===== src/rtl/ps2_pkg.sv =====
// Shared scan-code set 2 constants, decoder state encoding and the key event record
// used by the PS/2 scan-code decoder and its output register.
package ps2_pkg;

    localparam logic [7:0] SC_EXT    = 8'hE0;
    localparam logic [7:0] SC_BRK    = 8'hF0;
    localparam logic [7:0] SC_PAUSE  = 8'hE1;
    localparam logic [7:0] SC_BAT_OK = 8'hAA;
    localparam logic [7:0] SC_ACK    = 8'hFA;
    localparam logic [7:0] SC_RESEND = 8'hFE;
    localparam logic [7:0] SC_ECHO   = 8'hEE;
    localparam logic [7:0] SC_OVR0   = 8'h00;
    localparam logic [7:0] SC_OVR1   = 8'hFF;

    // The Pause sequence is E1 followed by seven more bytes.
    localparam logic [2:0] PAUSE_LAST = 3'd6;

    typedef enum logic [2:0] {
        ST_IDLE,
        ST_EXT,
        ST_BRK,
        ST_EXT_BRK,
        ST_PAUSE
    } dec_state_t;

    typedef struct packed {
        logic [7:0] code;
        logic       ext;
        logic       brk;
    } key_evt_t;

    function automatic logic is_prefix(input logic [7:0] b);
        return (b == SC_EXT) || (b == SC_BRK) || (b == SC_PAUSE);
    endfunction

    function automatic logic is_status(input logic [7:0] b);
        return (b == SC_BAT_OK) || (b == SC_ACK) || (b == SC_RESEND) ||
               (b == SC_ECHO) || (b == SC_OVR0) || (b == SC_OVR1);
    endfunction

endpackage


===== src/rtl/ps2_evt_reg.sv =====
// Single-entry valid/ready holding register for decoded key events; refuses new
// events while an unaccepted one is held and reports the drop as an ovf pulse.
module ps2_evt_reg
    import ps2_pkg::*;
(
    input  logic     clk,
    input  logic     rst,
    input  logic     load,
    input  key_evt_t load_evt,
    input  logic     ready,
    output logic     valid,
    output key_evt_t evt,
    output logic     ovf
);

    logic slot_free;

    // A transfer on this edge frees the slot, so a simultaneous load is accepted.
    assign slot_free = !valid || ready;

    // NOTE: sequential state uses non-blocking assignments so every register
    // samples the pre-edge values regardless of statement order.
    always_ff @(posedge clk) begin
        if (!rst) begin
            valid <= 1'b0;
            evt   <= '0;
            ovf   <= 1'b0;
        end else begin
            ovf <= 1'b0;
            if (load) begin
                if (slot_free) begin
                    evt   <= load_evt;
                    valid <= 1'b1;
                end else begin
                    ovf <= 1'b1;
                end
            end else if (valid && ready) begin
                valid <= 1'b0;
            end
        end
    end

endmodule


===== src/rtl/ps2_scancode_decoder.sv =====
// Folds PS/2 scan-code set 2 byte sequences (E0/F0 prefixes, E1 Pause) into single
// key events, reports device status bytes, and flags errored or stalled sequences.
module ps2_scancode_decoder
    import ps2_pkg::*;
#(
    parameter  int TIMEOUT_CYCLES = 50000,
    localparam int TO_W           = $clog2(TIMEOUT_CYCLES + 1)
) (
    input  logic       clk,
    input  logic       rst,
    input  logic       ps2_rx_done,
    input  logic [7:0] ps2_rd_data,
    input  logic       ps2_rd_data_err,
    output logic       key_valid,
    input  logic       key_ready,
    output logic [7:0] key_code,
    output logic       key_ext,
    output logic       key_brk,
    output logic       stat_valid,
    output logic [7:0] stat_code,
    output logic       seq_err,
    output logic       ovf
);

    localparam logic [TO_W-1:0] TO_LAST = TO_W'(TIMEOUT_CYCLES - 1);

    dec_state_t      state, state_nxt;
    logic [2:0]      pause_cnt, pause_nxt;
    logic [TO_W-1:0] to_cnt, to_nxt;
    logic            evt_load, stat_load, err_nxt;
    key_evt_t        evt_data, evt_q;

    // NOTE: every combinational output gets a default first so no path can
    // leave it unassigned and infer a latch.
    always_comb begin
        state_nxt = state;
        pause_nxt = pause_cnt;
        to_nxt    = to_cnt;
        evt_load  = 1'b0;
        evt_data  = '{code: ps2_rd_data, ext: 1'b0, brk: 1'b0};
        stat_load = 1'b0;
        err_nxt   = 1'b0;

        if (ps2_rx_done) begin
            to_nxt = '0;
            if (ps2_rd_data_err) begin
                err_nxt   = 1'b1;
                state_nxt = ST_IDLE;
            end else begin
                case (state)
                    ST_IDLE: begin
                        if (ps2_rd_data == SC_EXT) begin
                            state_nxt = ST_EXT;
                        end else if (ps2_rd_data == SC_BRK) begin
                            state_nxt = ST_BRK;
                        end else if (ps2_rd_data == SC_PAUSE) begin
                            state_nxt = ST_PAUSE;
                            pause_nxt = '0;
                        end else if (is_status(ps2_rd_data)) begin
                            stat_load = 1'b1;
                        end else begin
                            evt_load = 1'b1;
                        end
                    end
                    ST_EXT: begin
                        if (ps2_rd_data == SC_BRK) begin
                            state_nxt = ST_EXT_BRK;
                        end else if (is_prefix(ps2_rd_data)) begin
                            err_nxt   = 1'b1;
                            state_nxt = ST_IDLE;
                        end else begin
                            evt_load     = 1'b1;
                            evt_data.ext = 1'b1;
                            state_nxt    = ST_IDLE;
                        end
                    end
                    ST_BRK, ST_EXT_BRK: begin
                        state_nxt = ST_IDLE;
                        if (is_prefix(ps2_rd_data)) begin
                            err_nxt = 1'b1;
                        end else begin
                            evt_load     = 1'b1;
                            evt_data.ext = (state == ST_EXT_BRK);
                            evt_data.brk = 1'b1;
                        end
                    end
                    ST_PAUSE: begin
                        // Pause bytes are only counted, never inspected.
                        if (pause_cnt == PAUSE_LAST) begin
                            evt_load      = 1'b1;
                            evt_data.code = SC_PAUSE;
                            state_nxt     = ST_IDLE;
                        end else begin
                            pause_nxt = pause_cnt + 3'd1;
                        end
                    end
                    default: state_nxt = ST_IDLE;
                endcase
            end
        end else if (state != ST_IDLE) begin
            if (to_cnt == TO_LAST) begin
                err_nxt   = 1'b1;
                state_nxt = ST_IDLE;
                to_nxt    = '0;
            end else begin
                to_nxt = to_cnt + TO_W'(1);
            end
        end
    end

    always_ff @(posedge clk) begin
        if (!rst) begin
            state      <= ST_IDLE;
            pause_cnt  <= '0;
            to_cnt     <= '0;
            stat_valid <= 1'b0;
            stat_code  <= 8'h00;
            seq_err    <= 1'b0;
        end else begin
            state      <= state_nxt;
            pause_cnt  <= pause_nxt;
            to_cnt     <= to_nxt;
            stat_valid <= stat_load;
            seq_err    <= err_nxt;
            if (stat_load) begin
                stat_code <= ps2_rd_data;
            end
        end
    end

    ps2_evt_reg u_evt_reg (
        .clk      (clk),
        .rst      (rst),
        .load     (evt_load),
        .load_evt (evt_data),
        .ready    (key_ready),
        .valid    (key_valid),
        .evt      (evt_q),
        .ovf      (ovf)
    );

    assign key_code = evt_q.code;
    assign key_ext  = evt_q.ext;
    assign key_brk  = evt_q.brk;

endmodule


===== config.mk =====
export PLATFORM = ihp-sg13g2
export DESIGN_NAME = ps2_scancode_decoder
export DESIGN_NICKNAME = d
export VERILOG_FILES = /design/src/rtl/ps2_pkg.sv /design/src/rtl/ps2_evt_reg.sv /design/src/rtl/ps2_scancode_decoder.sv
export SDC_FILE = /design/constraint.sdc
export NUM_CORES = 1
export LEC_CHECK = 0
export ABC_CLOCK_PERIOD_IN_PS = 1650
export BUFFER_PORTS_ARGS = -buffer_cell sg13g2_buf_2
export CAP_MARGIN = 20
export CELL_PAD_IN_SITES_DETAIL_PLACEMENT = 0
export CELL_PAD_IN_SITES_GLOBAL_PLACEMENT = 1
export CORE_ASPECT_RATIO = 0.9
export CORE_MARGIN = 30
export CORE_UTILIZATION = 40
export CTS_CLUSTER_DIAMETER = 50
export CTS_CLUSTER_SIZE = 8
export DETAILED_ROUTE_END_ITERATION = 8
export GPL_TIMING_DRIVEN = 0
export MAX_ROUTING_LAYER = Metal4
export PLACE_DENSITY_LB_ADDON = 0.1
export SYNTH_ARGS = -nofsm -noshare
export SYNTH_HDL_FRONTEND = slang
export SYNTH_SLANG_ARGS = --single-unit

===== constraint.sdc =====
create_clock -name clk -period 1.65 [get_ports clk]
set_input_delay 0.33 -clock clk [delete_from_list [all_inputs] [get_ports clk]]
set_output_delay 0.33 -clock clk [all_outputs]
set_load 0.1 [all_outputs]

==> results of run 1 <==
==> worst max path at each step <==
stage,startpoint,end
detailed placement,ps2_rd_data[4],u_evt_reg.evt[3]$_SDFFE_PN0P_
CTS,ps2_rd_data[4],u_evt_reg.evt[3]$_SDFFE_PN0P_
finish,ps2_rd_data[4],u_evt_reg.evt[3]$_SDFFE_PN0P_
floorplan,ps2_rd_data[4],stat_code[0]$_SDFFE_PN0P_
global route,pause_cnt[1]$_SDFFE_PN0P_,u_evt_reg.evt[3]$_SDFFE_PN0P_
global placement,ps2_rd_data_err,u_evt_reg.evt[3]$_SDFFE_PN0P_
==> state kept, by name (all words and copies together), names as in the netlist <==
register	count
state	3
u_evt_reg.evt	10
u_evt_reg.ovf	1
to_cnt	16
u_evt_reg.valid	1
stat_valid	1
seq_err	1
pause_cnt	3
stat_code	8
==> cells by family after synthesis <==
group,after synthesis,synth area share [%]
XOR/XNOR,17,5.65
multiplexers,17,7.06
buffers and inverters,24,3.95
AO/OA/AOI/OAI,27,5.94
flip-flops,44,49.4
AND/OR/NAND/NOR,132,27.9
other,1,0.166
==> cell type report <==
type	count	share of cell area (%)
plain buffers	9	1.75
clock buffers	9	2.51
tie cells	44	6.14
repair buffers	42	7.05
clock inverters	4	0.419
flip-flops and latches	44	41.5
inverters	15	1.57
multi-input cells	193	39.1
==> power groups by stage <==
stage / Sequential [uW] / Clock [uW] / Combinational (uW)
floorplan: 1530 / 0 / 78.2
global placement: 1480 / 0 / 172
detailed placement: 1480 / 0 / 177
CTS: 1460 / 478 / 177
global route: 1460 / 524 / 191
finish: 1460 / 462 / 177
==> metrics by stage <==
step | setup TNS (ns) | utilization, %
floorplan | 0 | -
global placement | 0 | 46.4
detailed placement | -0.936 | 46.9
CTS | 0 | 48.3
global route | 0 | 48.3
finish | 0 | 48.3
==> per-layer routing <==
metal	vias to the layer above	global-route usage [%]	part of all wire (%)
Metal3	9	7.96	49
Metal4	0	0	0.40
Metal2	850	9.38	50
Metal1	1067	-	-
Metal5	-	-	0
==> worst max-delay path: cells and delay by family <==
| kind | cells | cell delay [ns] |
|---|---|---|
| simple gates | 2 | 0.31 |
| buf+inv | 5 | 0.62 |
| mux | 1 | 0.21 |
| compound gates | 2 | 0.16 |
==> synthesized netlist by cell type, drive strengths merged <==
| library cell | n |
|---|---|
| a221oi | 2 |
| nor4 | 5 |
| nand4 | 7 |
| xor2 | 7 |
| and2 | 30 |
| nor2 | 29 |
| o21ai | 16 |
| nor2b | 6 |
| mux2 | 17 |
| inv | 15 |
| a22oi | 2 |
| xnor2 | 10 |
| a21oi | 7 |
| or4 | 3 |
| and4 | 2 |
| or2 | 2 |
| nand2b | 5 |
| nor3 | 12 |
| tiehi | 1 |
| buf | 9 |
| dfrbpq | 44 |
| nand2 | 19 |
| or3 | 3 |
| and3 | 2 |
| nand3b | 2 |
| nand3 | 5 |
==> cell usage in the layout (no fill, tap or decap), drive strengths merged, types with 5 or more instances in the layout <==
cell type	instances
xnor2	10
nor2b	6
tiehi	44
o21ai	16
a21oi	7
buf	60
nor3	12
nor4	5
nand2b	5
and2	30
nor2	29
dfrbpq	44
nand2	19
xor2	7
nand4	7
mux2	17
nand3	5
inv	19
==> results.py, run 1 <==
metrics = {
    "global_route": {
        "grt_pass1_vias": 2070,
        "gr-usage-all-layers_pct": 5.95,
        "antenna_found_initial": 0,
        "grt_max_degree": 9,
        "grt_pass1_wl_um": 13100,
        "grt_overflow": 0,
    },
    "yosys": {
        "ys_seq_area_share_pct": 49.4,
        "synth-warning-count": 1,
        "yosys.cell_types.count": 34,
        "netlist_area_sq_um": 4370,
        "syn_area_per_cell_sq_um": 16.7,
        "synth_top_area_share_pct": 49.4,
        "ys_top_cells_by_area": "dfrbpq_1, mux2_1, and2_1",
        "synthCells": 262,
        "synth_top_area_cell": "dfrbpq_1",
        "synth-seq-cells": 44,
    },
    "setup_path": {
        "worst_setup_path_end_kind": "flop",
        "startpoint_type": "input port",
        "cp.arrival_ns": 1.63,
        "timing.rr.end": "stat_code[4]$_SDFFE_PN0P_",
        "critical-path-max-stage-delay_ns": 0.22,
        "critical_path.cell_chain": "buf_2, buf_8, buf_1, or4_1, nor3_2, a21oi_1, a22oi_1, buf_4, buf_1, mux2_1",
        "crit_required_ns": 1.76,
        "cp_common_cell": "buf_1",
        "rr_startpoint": "state[0]$_SDFFE_PN0P_",
        "worstPathMaxFanout": 8,
        "reg2regPathDepth": 6,
        "cp_slowest_cell": "or4_1",
        "worst-setup-path-type": "input port to flop",
        "worst-r2r-setup-slack_ns": 0.20,
    },
    "die": {
        "pin_count": 35,
        "die_w_um": 170,
        "nWellTaps": 0,
        "chipHeight_um": 159,
        "coreArea_sq_um": 10800,
        "fp.dieArea_sq_um": 27100,
        "rows": 26,
        "start_util_pct": 40.6,
    },
    "place": {
        "hpwl_um": 6700,
        "place_ws_ns": -0.103,
        "portBuffers": 34,
        "placed_cells": 347,
        "dpl_cell_area_sq_um": 5050,
        "routabilityCongestion": 0.615,
    },
    "power": {
        "ir_drop_v": 0.00322,
        "p_leak_uw": 0.360,
        "power.density_nw_per_um2": 404,
        "power.share.sequential_pct": 69.6,
        "combPwrFrac_pct": 8.4,
        "p_sw_share_pct": 18.1,
        "clkPwrFrac_pct": 22.0,
        "p_int_uw": 1720,
        "switching_power_uw": 380,
        "total_power_uw": 2100,
    },
    "routing": {
        "drt_iter0_drc": 110,
        "wl_per_cell_um": 23.5,
        "detail_route.wirelength_um": 8470,
        "first_pass_iters": 4,
        "drtAntennaViolNets": 0,
        "wl_metal4_um": 34,
        "metal3WireLength_um": 4160,
        "post_drt_via_cell_ratio": 5.35,
        "vias": 1926,
        "wl_metal2_um": 4270,
        "drc": 0,
    },
    "timing": {
        "holdWs_ns": 0.301,
        "post-route-period-util_pct": 91.7,
        "drv_fanout": 0,
        "layout_setup_ws_ns": 0.136,
        "worst_pin_slew_ns": 0.512,
        "finalSetupViolCount": 0,
        "slew_headroom_pct": 79.6,
        "max_freq_mhz": 661,
        "rsz0062_at_grt": "no",
        "report.final.slew_viol_count": 0,
        "hold_violations": 0,
        "finalCriticalPeriod_ns": 1.51,
        "skew_ns": 0.00830,
    },
    "flow_run": {
        "drv_cap": 0,
    },
    "clock_network": {
        "cts_resized": 0,
        "clk_path_buf_depth": 2,
        "cts_root_buffer": "buf_4",
        "hold_buffers": 0,
        "post_cts.repair.setup_buffers": 0,
        "cts.sinks": 44,
        "h-tree-depth": 3,
        "clkLatencyLatePin_ns": 0.23,
        "path_clk_slew_ns": 0.05,
        "cts_tree": "done",
        "cts_buffers": 9,
    },
    "run_status": {
        "status": "finished, final reports clean",
    },
    "cells_and_area": {
        "final_cell_count_no_fill": 360,
        "design_area_sq_um": 5200,
        "drive_gt1_share_pct": 14.7,
        "fillerInstances": 675,
        "areaGrowthSynthToFinish_pct": 19.0,
        "seqCellArea_sq_um": 2160,
        "multi_input_area_sq_um": 2030,
        "diodes": 0,
        "nNetsFinal": 371,
    },
    "min_path": {
        "hold_class": "flop to flop",
        "min_from": "stat_code[1]$_SDFFE_PN0P_",
        "hold_end": "stat_code[1]$_SDFFE_PN0P_",
        "hold_path_depth": 2,
    },
}
Note: power is estimated with default switching activity, not from simulation.
==> run 2, diff against run 1 <==
--- a/config.mk
+++ b/config.mk
@@ -6,7 +6,6 @@
 export NUM_CORES = 1
 export LEC_CHECK = 0
 export ABC_CLOCK_PERIOD_IN_PS = 1650
-export BUFFER_PORTS_ARGS = -buffer_cell sg13g2_buf_2
 export CAP_MARGIN = 20
 export CELL_PAD_IN_SITES_DETAIL_PLACEMENT = 0
 export CELL_PAD_IN_SITES_GLOBAL_PLACEMENT = 1
@@ -16,6 +15,7 @@
 export CTS_CLUSTER_DIAMETER = 50
 export CTS_CLUSTER_SIZE = 8
 export DETAILED_ROUTE_END_ITERATION = 8
+export DONT_BUFFER_PORTS = 1
 export GPL_TIMING_DRIVEN = 0
 export MAX_ROUTING_LAYER = Metal4
 export PLACE_DENSITY_LB_ADDON = 0.1
==> run 2 against run 1 <==
Effect of this change:
- cell area is 5.9% lower
- flip-flop and latch count unchanged
- total power shrank 1.6%
- clock-buffer cell count unchanged
- global-route usage barely moved
- sequential share of layout area increased by 2.6 points
- via count down 4.6%
==> results.py, run 2 (synthesis results as in run 1) <==
metrics = {
    "clock_network": {
        "cts_resized": 1,
        "h-tree-depth": 3,
        "cts.sinks": 44,
        "clk_path_buf_depth": 2,
        "path_clk_slew_ns": 0.04,
        "hold_buffers": 0,
        "cts_root_buffer": "buf_4",
        "cts_buffers": 9,
        "post_cts.repair.setup_buffers": 0,
        "cts_tree": "done",
        "clkLatencyLatePin_ns": 0.24,
    },
    "die": {
        "die_w_um": 170,
        "pin_count": 35,
        "start_util_pct": 40.6,
        "nWellTaps": 0,
        "chipHeight_um": 159,
        "coreArea_sq_um": 10800,
        "rows": 26,
        "fp.dieArea_sq_um": 27100,
    },
    "setup_path": {
        "critical-path-max-stage-delay_ns": 0.33,
        "rr_startpoint": "u_evt_reg.valid$_SDFFE_PN0P_",
        "worst-setup-path-type": "flop to flop",
        "startpoint_type": "flop",
        "reg2regPathDepth": 7,
        "cp_slowest_cell": "dfrbpq_2",
        "cp.arrival_ns": 1.63,
        "critical_path.cell_chain": "nor2b_1, nand2b_1, nor4_1, a22oi_1, buf_4, buf_1, mux2_1",
        "worst-r2r-setup-slack_ns": 0.13,
        "worst_setup_path_end_kind": "flop",
        "timing.rr.end": "u_evt_reg.evt[3]$_SDFFE_PN0P_",
        "crit_required_ns": 1.77,
        "worstPathMaxFanout": 8,
    },
    "routing": {
        "wl_per_cell_um": 25.1,
        "post_drt_via_cell_ratio": 5.63,
        "wl_metal2_um": 4110,
        "first_pass_iters": 4,
        "metal3WireLength_um": 4010,
        "drt_iter0_drc": 103,
        "drc": 0,
        "drtAntennaViolNets": 0,
        "wl_metal4_um": 52,
        "detail_route.wirelength_um": 8180,
        "vias": 1837,
    },
    "global_route": {
        "grt_overflow": 0,
        "grt_max_degree": 9,
        "grt_pass1_vias": 1958,
        "grt_pass1_wl_um": 12800,
        "gr-usage-all-layers_pct": 5.92,
        "antenna_found_initial": 0,
    },
    "min_path": {
        "hold_class": "input port to flop",
        "hold_path_depth": 2,
        "hold_end": "seq_err$_SDFF_PN0_",
        "min_from": "ps2_rx_done",
    },
    "power": {
        "total_power_uw": 2070,
        "p_leak_uw": 0.381,
        "power.density_nw_per_um2": 423,
        "ir_drop_v": 0.00659,
    },
    "cells_and_area": {
        "nNetsFinal": 337,
        "largest_register": "to_cnt",
        "most-common-layout-cells": "tiehi, dfrbpq_1, and2_1",
        "layout_commonest_cell": "tiehi",
        "final_cell_count_no_fill": 326,
        "largest_reg_flops": 16,
        "diodes": 0,
        "areaGrowthSynthToFinish_pct": 12.0,
        "reg_top3": "to_cnt (16), u_evt_reg.evt (10), stat_code (8)",
        "drive_gt1_share_pct": 6.13,
    },
    "place": {
        "placed_cells": 313,
        "portBuffers": 0,
        "hpwl_um": 6400,
        "routabilityCongestion": 0.605,
    },
    "timing": {
        "finalSetupViolCount": 0,
        "slew_headroom_pct": 79.9,
        "drv_fanout": 0,
        "report.final.slew_viol_count": 0,
        "rsz0062_at_grt": "no",
        "hold_violations": 0,
        "max_freq_mhz": 660,
        "skew_ns": 0.00388,
        "worst_pin_slew_ns": 0.503,
        "finalCriticalPeriod_ns": 1.52,
        "post-route-period-util_pct": 91.9,
    },
    "run_status": {
        "status": "finished, final reports clean",
    },
    "flow_run": {
        "drv_cap": 0,
    },
}
## run 2: cell types whose count changed in the layout (fill, tap and decap cells not counted)
cell	delta
dfrbpq_2	+1
dfrbpq_1	-1
buf_2	-34
## run 2: through the flow
| stage | TNS, ns | hold slack, ns | util [%] | cell area [sq um] | setup slack, ns |
|---|---|---|---|---|---|
| 2_1_floorplan | 0 | 0.298 | - | 4680 | 0.324 |
| 3_3_place_gp | 0 | 0.314 | 43.5 | 4680 | 0.174 |
| 3_5_place_dp | -0.110 | 0.313 | 44.0 | 4740 | -0.0175 |
| 4_1_cts | 0 | 0.241 | 45.5 | 4890 | 0.127 |
| 5_1_grt | 0 | 0.224 | 45.5 | 4890 | 0.0437 |
| 6_report | 0 | 0.245 | 45.5 | 4890 | 0.134 |
## run 2: where the power goes
| group | total (uW) | switching (uW) | internal [uW] |
|---|---|---|---|
| Sequential | 1510 | 54.5 | 1460 |
| Clock | 454 | 246 | 208 |
| Combinational | 101 | 58.7 | 42.1 |
| Total | 2070 | 359 | 1710 |
## run 2: layout make-up
class	count	area, sq um
clock buffer	9	131
clock inverter	4	21.8
timing repair buffer	8	58.1
sequential	44	2160
inverter	15	81.6
tie	44	319
fill	655	5860
buffer	9	90.7
multi-input combinational	193	2030
## run 2: how the worst max path moves through the flow
stage / startpoint / endpoint / depth (start not counted)
2_1_floorplan: ps2_rd_data[4] / stat_code[0]$_SDFFE_PN0P_ / 6
3_3_place_gp: ps2_rd_data[4] / stat_code[0]$_SDFFE_PN0P_ / 6
3_5_place_dp: u_evt_reg.valid$_SDFFE_PN0P_ / u_evt_reg.evt[7]$_SDFFE_PN0P_ / 7
4_1_cts: u_evt_reg.valid$_SDFFE_PN0P_ / u_evt_reg.evt[3]$_SDFFE_PN0P_ / 7
5_1_grt: u_evt_reg.valid$_SDFFE_PN0P_ / u_evt_reg.evt[3]$_SDFFE_PN0P_ / 7
6_report: u_evt_reg.valid$_SDFFE_PN0P_ / u_evt_reg.evt[3]$_SDFFE_PN0P_ / 7
## run 2: critical path, delay by kind of cell, from the launching register on
kind / cells / cell delay [ns]
and+or+nand+nor: 3 / 0.41
buffers and inverters: 2 / 0.34
DFF: 1 / 0.33
muxes: 1 / 0.21
AOI/OAI and AO/OA: 1 / 0.10
## run 2: metal layers
layer	track usage, %	part of all wire [%]
Metal2	9.86	50
Metal4	0	0.64
Metal5	-	0
Metal3	7.50	49
==> run 3, diff against run 2 <==
--- a/config.mk
+++ b/config.mk
@@ -12,6 +12,7 @@
 export CORE_ASPECT_RATIO = 0.9
 export CORE_MARGIN = 30
 export CORE_UTILIZATION = 40
+export CTS_BUF_LIST = sg13g2_buf_16
 export CTS_CLUSTER_DIAMETER = 50
 export CTS_CLUSTER_SIZE = 8
 export DETAILED_ROUTE_END_ITERATION = 8
==> run 3 against run 2 <==
Effect of this change:
- via count down 0.76%
- flip-flop and latch count unchanged
- routed wire length down 0.98%
- worst setup slack better by 0.0086 ns
- sequential power about the same
- total power up 34%
- fmax up 0.57%
- cell area up 5.7%
- non-clock buffer count unchanged
- clock skew up 0.0029 ns
- hold slack better by 0.074 ns
- clock power rose to 2.5 times the previous value
- critical path type unchanged
- largest power group unchanged
==> results.py, run 3 (synthesis results as in run 1) <==
metrics = {
    "cells_and_area": {
        "areaGrowthSynthToFinish_pct": 18.4,
        "most-common-layout-cells": "tiehi, dfrbpq_1, and2_1",
        "nNetsFinal": 337,
        "layout_commonest_cell": "tiehi",
        "largest_reg_flops": 16,
        "design_area_sq_um": 5170,
        "reg_top3": "to_cnt (16), u_evt_reg.evt (10), stat_code (8)",
        "largest_register": "to_cnt",
        "drive_gt1_share_pct": 6.13,
        "diodes": 0,
        "final_cell_count_no_fill": 326,
    },
    "power": {
        "power.share.sequential_pct": 55.1,
        "p_leak_uw": 0.371,
        "ir_drop_v": 0.00450,
        "power.density_nw_per_um2": 534,
        "clkPwrFrac_pct": 41.2,
        "combPwrFrac_pct": 3.7,
        "p_int_uw": 2310,
        "switching_power_uw": 453,
        "p_sw_share_pct": 16.4,
    },
    "min_path": {
        "hold_class": "flop to flop",
    },
    "die": {
        "nWellTaps": 0,
        "die_w_um": 170,
        "rows": 26,
        "pin_count": 35,
        "fp.dieArea_sq_um": 27100,
        "start_util_pct": 40.6,
        "chipHeight_um": 159,
        "coreArea_sq_um": 10800,
    },
    "flow_run": {
        "drv_cap": 0,
    },
    "global_route": {
        "grt_pass1_vias": 1950,
        "antenna_found_initial": 0,
        "grt_overflow": 0,
        "gr-usage-all-layers_pct": 5.82,
        "grt_pass1_wl_um": 12700,
        "grt_max_degree": 9,
    },
    "setup_path": {
        "cp.arrival_ns": 1.55,
        "crit_required_ns": 1.69,
        "worst-setup-path-type": "flop to flop",
        "worst_setup_path_end_kind": "flop",
        "worstPathMaxFanout": 8,
        "startpoint_type": "flop",
    },
    "clock_network": {
        "clkLatencyLatePin_ns": 0.16,
        "path_clk_slew_ns": 0.02,
        "cts.sinks": 44,
        "clk_path_buf_depth": 2,
        "cts_tree": "done",
        "cts_buffers": 9,
        "cts_root_buffer": "buf_16",
        "h-tree-depth": 3,
        "post_cts.repair.setup_buffers": 0,
    },
    "timing": {
        "drv_fanout": 0,
        "hold_violations": 0,
        "slew_headroom_pct": 80.3,
        "worst_pin_slew_ns": 0.493,
        "post-route-period-util_pct": 91.4,
        "report.final.slew_viol_count": 0,
        "layout_setup_ws_ns": 0.143,
        "finalSetupViolCount": 0,
        "skew_ns": 0.00674,
        "finalCriticalPeriod_ns": 1.51,
        "rsz0062_at_grt": "no",
        "max_freq_mhz": 663,
    },
    "routing": {
        "drt_iter0_drc": 116,
        "drtAntennaViolNets": 0,
        "vias": 1823,
        "first_pass_iters": 4,
        "detail_route.wirelength_um": 8100,
        "post_drt_via_cell_ratio": 5.59,
        "drc": 0,
        "wl_per_cell_um": 24.8,
    },
    "place": {
        "dpl_cell_area_sq_um": 4740,
        "placed_cells": 313,
        "routabilityCongestion": 0.605,
        "hpwl_um": 6400,
        "place_ws_ns": -0.0175,
        "portBuffers": 0,
    },
    "run_status": {
        "status": "finished, final reports clean",
    },
}
[run 3: cell types whose count changed in the layout (fill, tap and decap cells not counted)]
| cell | before | now |
|---|---|---|
| buf_16 | 0 | 9 |
| buf_4 | 10 | 1 |
[run 3: stage by stage]
step | TNS, ns | util [%] | power, uW | hold slack [ns]
3_5_place_dp | -0.110 | 44.0 | 1630 | 0.313
6_report | 0 | 48.1 | 2760 | 0.319
2_1_floorplan | 0 | - | 1610 | 0.298
4_1_cts | 0 | 48.1 | 2790 | 0.320
3_3_place_gp | 0 | 43.5 | 1630 | 0.314
5_1_grt | 0 | 48.1 | 2830 | 0.325
[run 3: power by group through the flow]
stage	Sequential (uW)	Clock, uW	Combinational [uW]
CTS	1520	1160	100
global route	1520	1200	112
finish	1520	1140	101
floorplan	1530	0	78.2
detailed placement	1530	0	100
global placement	1530	0	95.9
[run 3: layout make-up]
type / instances / area [sq um]
tie: 44 / 319
timing repair buffer: 8 / 58.1
clock buffer: 9 / 408
sequential: 44 / 2160
buffer: 9 / 90.7
multi-input combinational: 193 / 2030
inverter: 15 / 81.6
fill: 635 / 5590
clock inverter: 4 / 21.8
[run 3: final timing paths]
check | slack, ns | to | cells after the start | from
max | 0.14 | u_evt_reg.evt[3]$_SDFFE_PN0P_ | 7 | u_evt_reg.valid$_SDFFE_PN0P_
min | 0.32 | to_cnt[14]$_SDFFE_PP0P_ | 2 | to_cnt[14]$_SDFFE_PP0P_
max reg2reg | 0.14 | u_evt_reg.evt[3]$_SDFFE_PN0P_ | 7 | u_evt_reg.valid$_SDFFE_PN0P_
min reg2reg | 0.32 | to_cnt[14]$_SDFFE_PP0P_ | 2 | to_cnt[14]$_SDFFE_PP0P_
[run 3: critical path, cell delays in order, from the launching register on]
cell	delay [ns]
dfrbpq_2	0.32
nor2b_1	0.26
nand2b_1	0.12
nor4_1	0.04
a22oi_1	0.10
buf_4	0.13
buf_1	0.21
mux2_1	0.21
[run 3: metal layers]
layer	vias up	track usage (%)	routed length (um)
Metal1	1004	-	-
Metal2	810	9.70	4080
Metal3	9	7.38	3990
Metal4	0	0	30
Metal5	-	-	0
[run 3: what timing repair did]
action                                  in CTS  in global routing
hold buffers                                 0                  0
endpoints found under the setup margin       8                  0
gates resized for setup                      1                  0
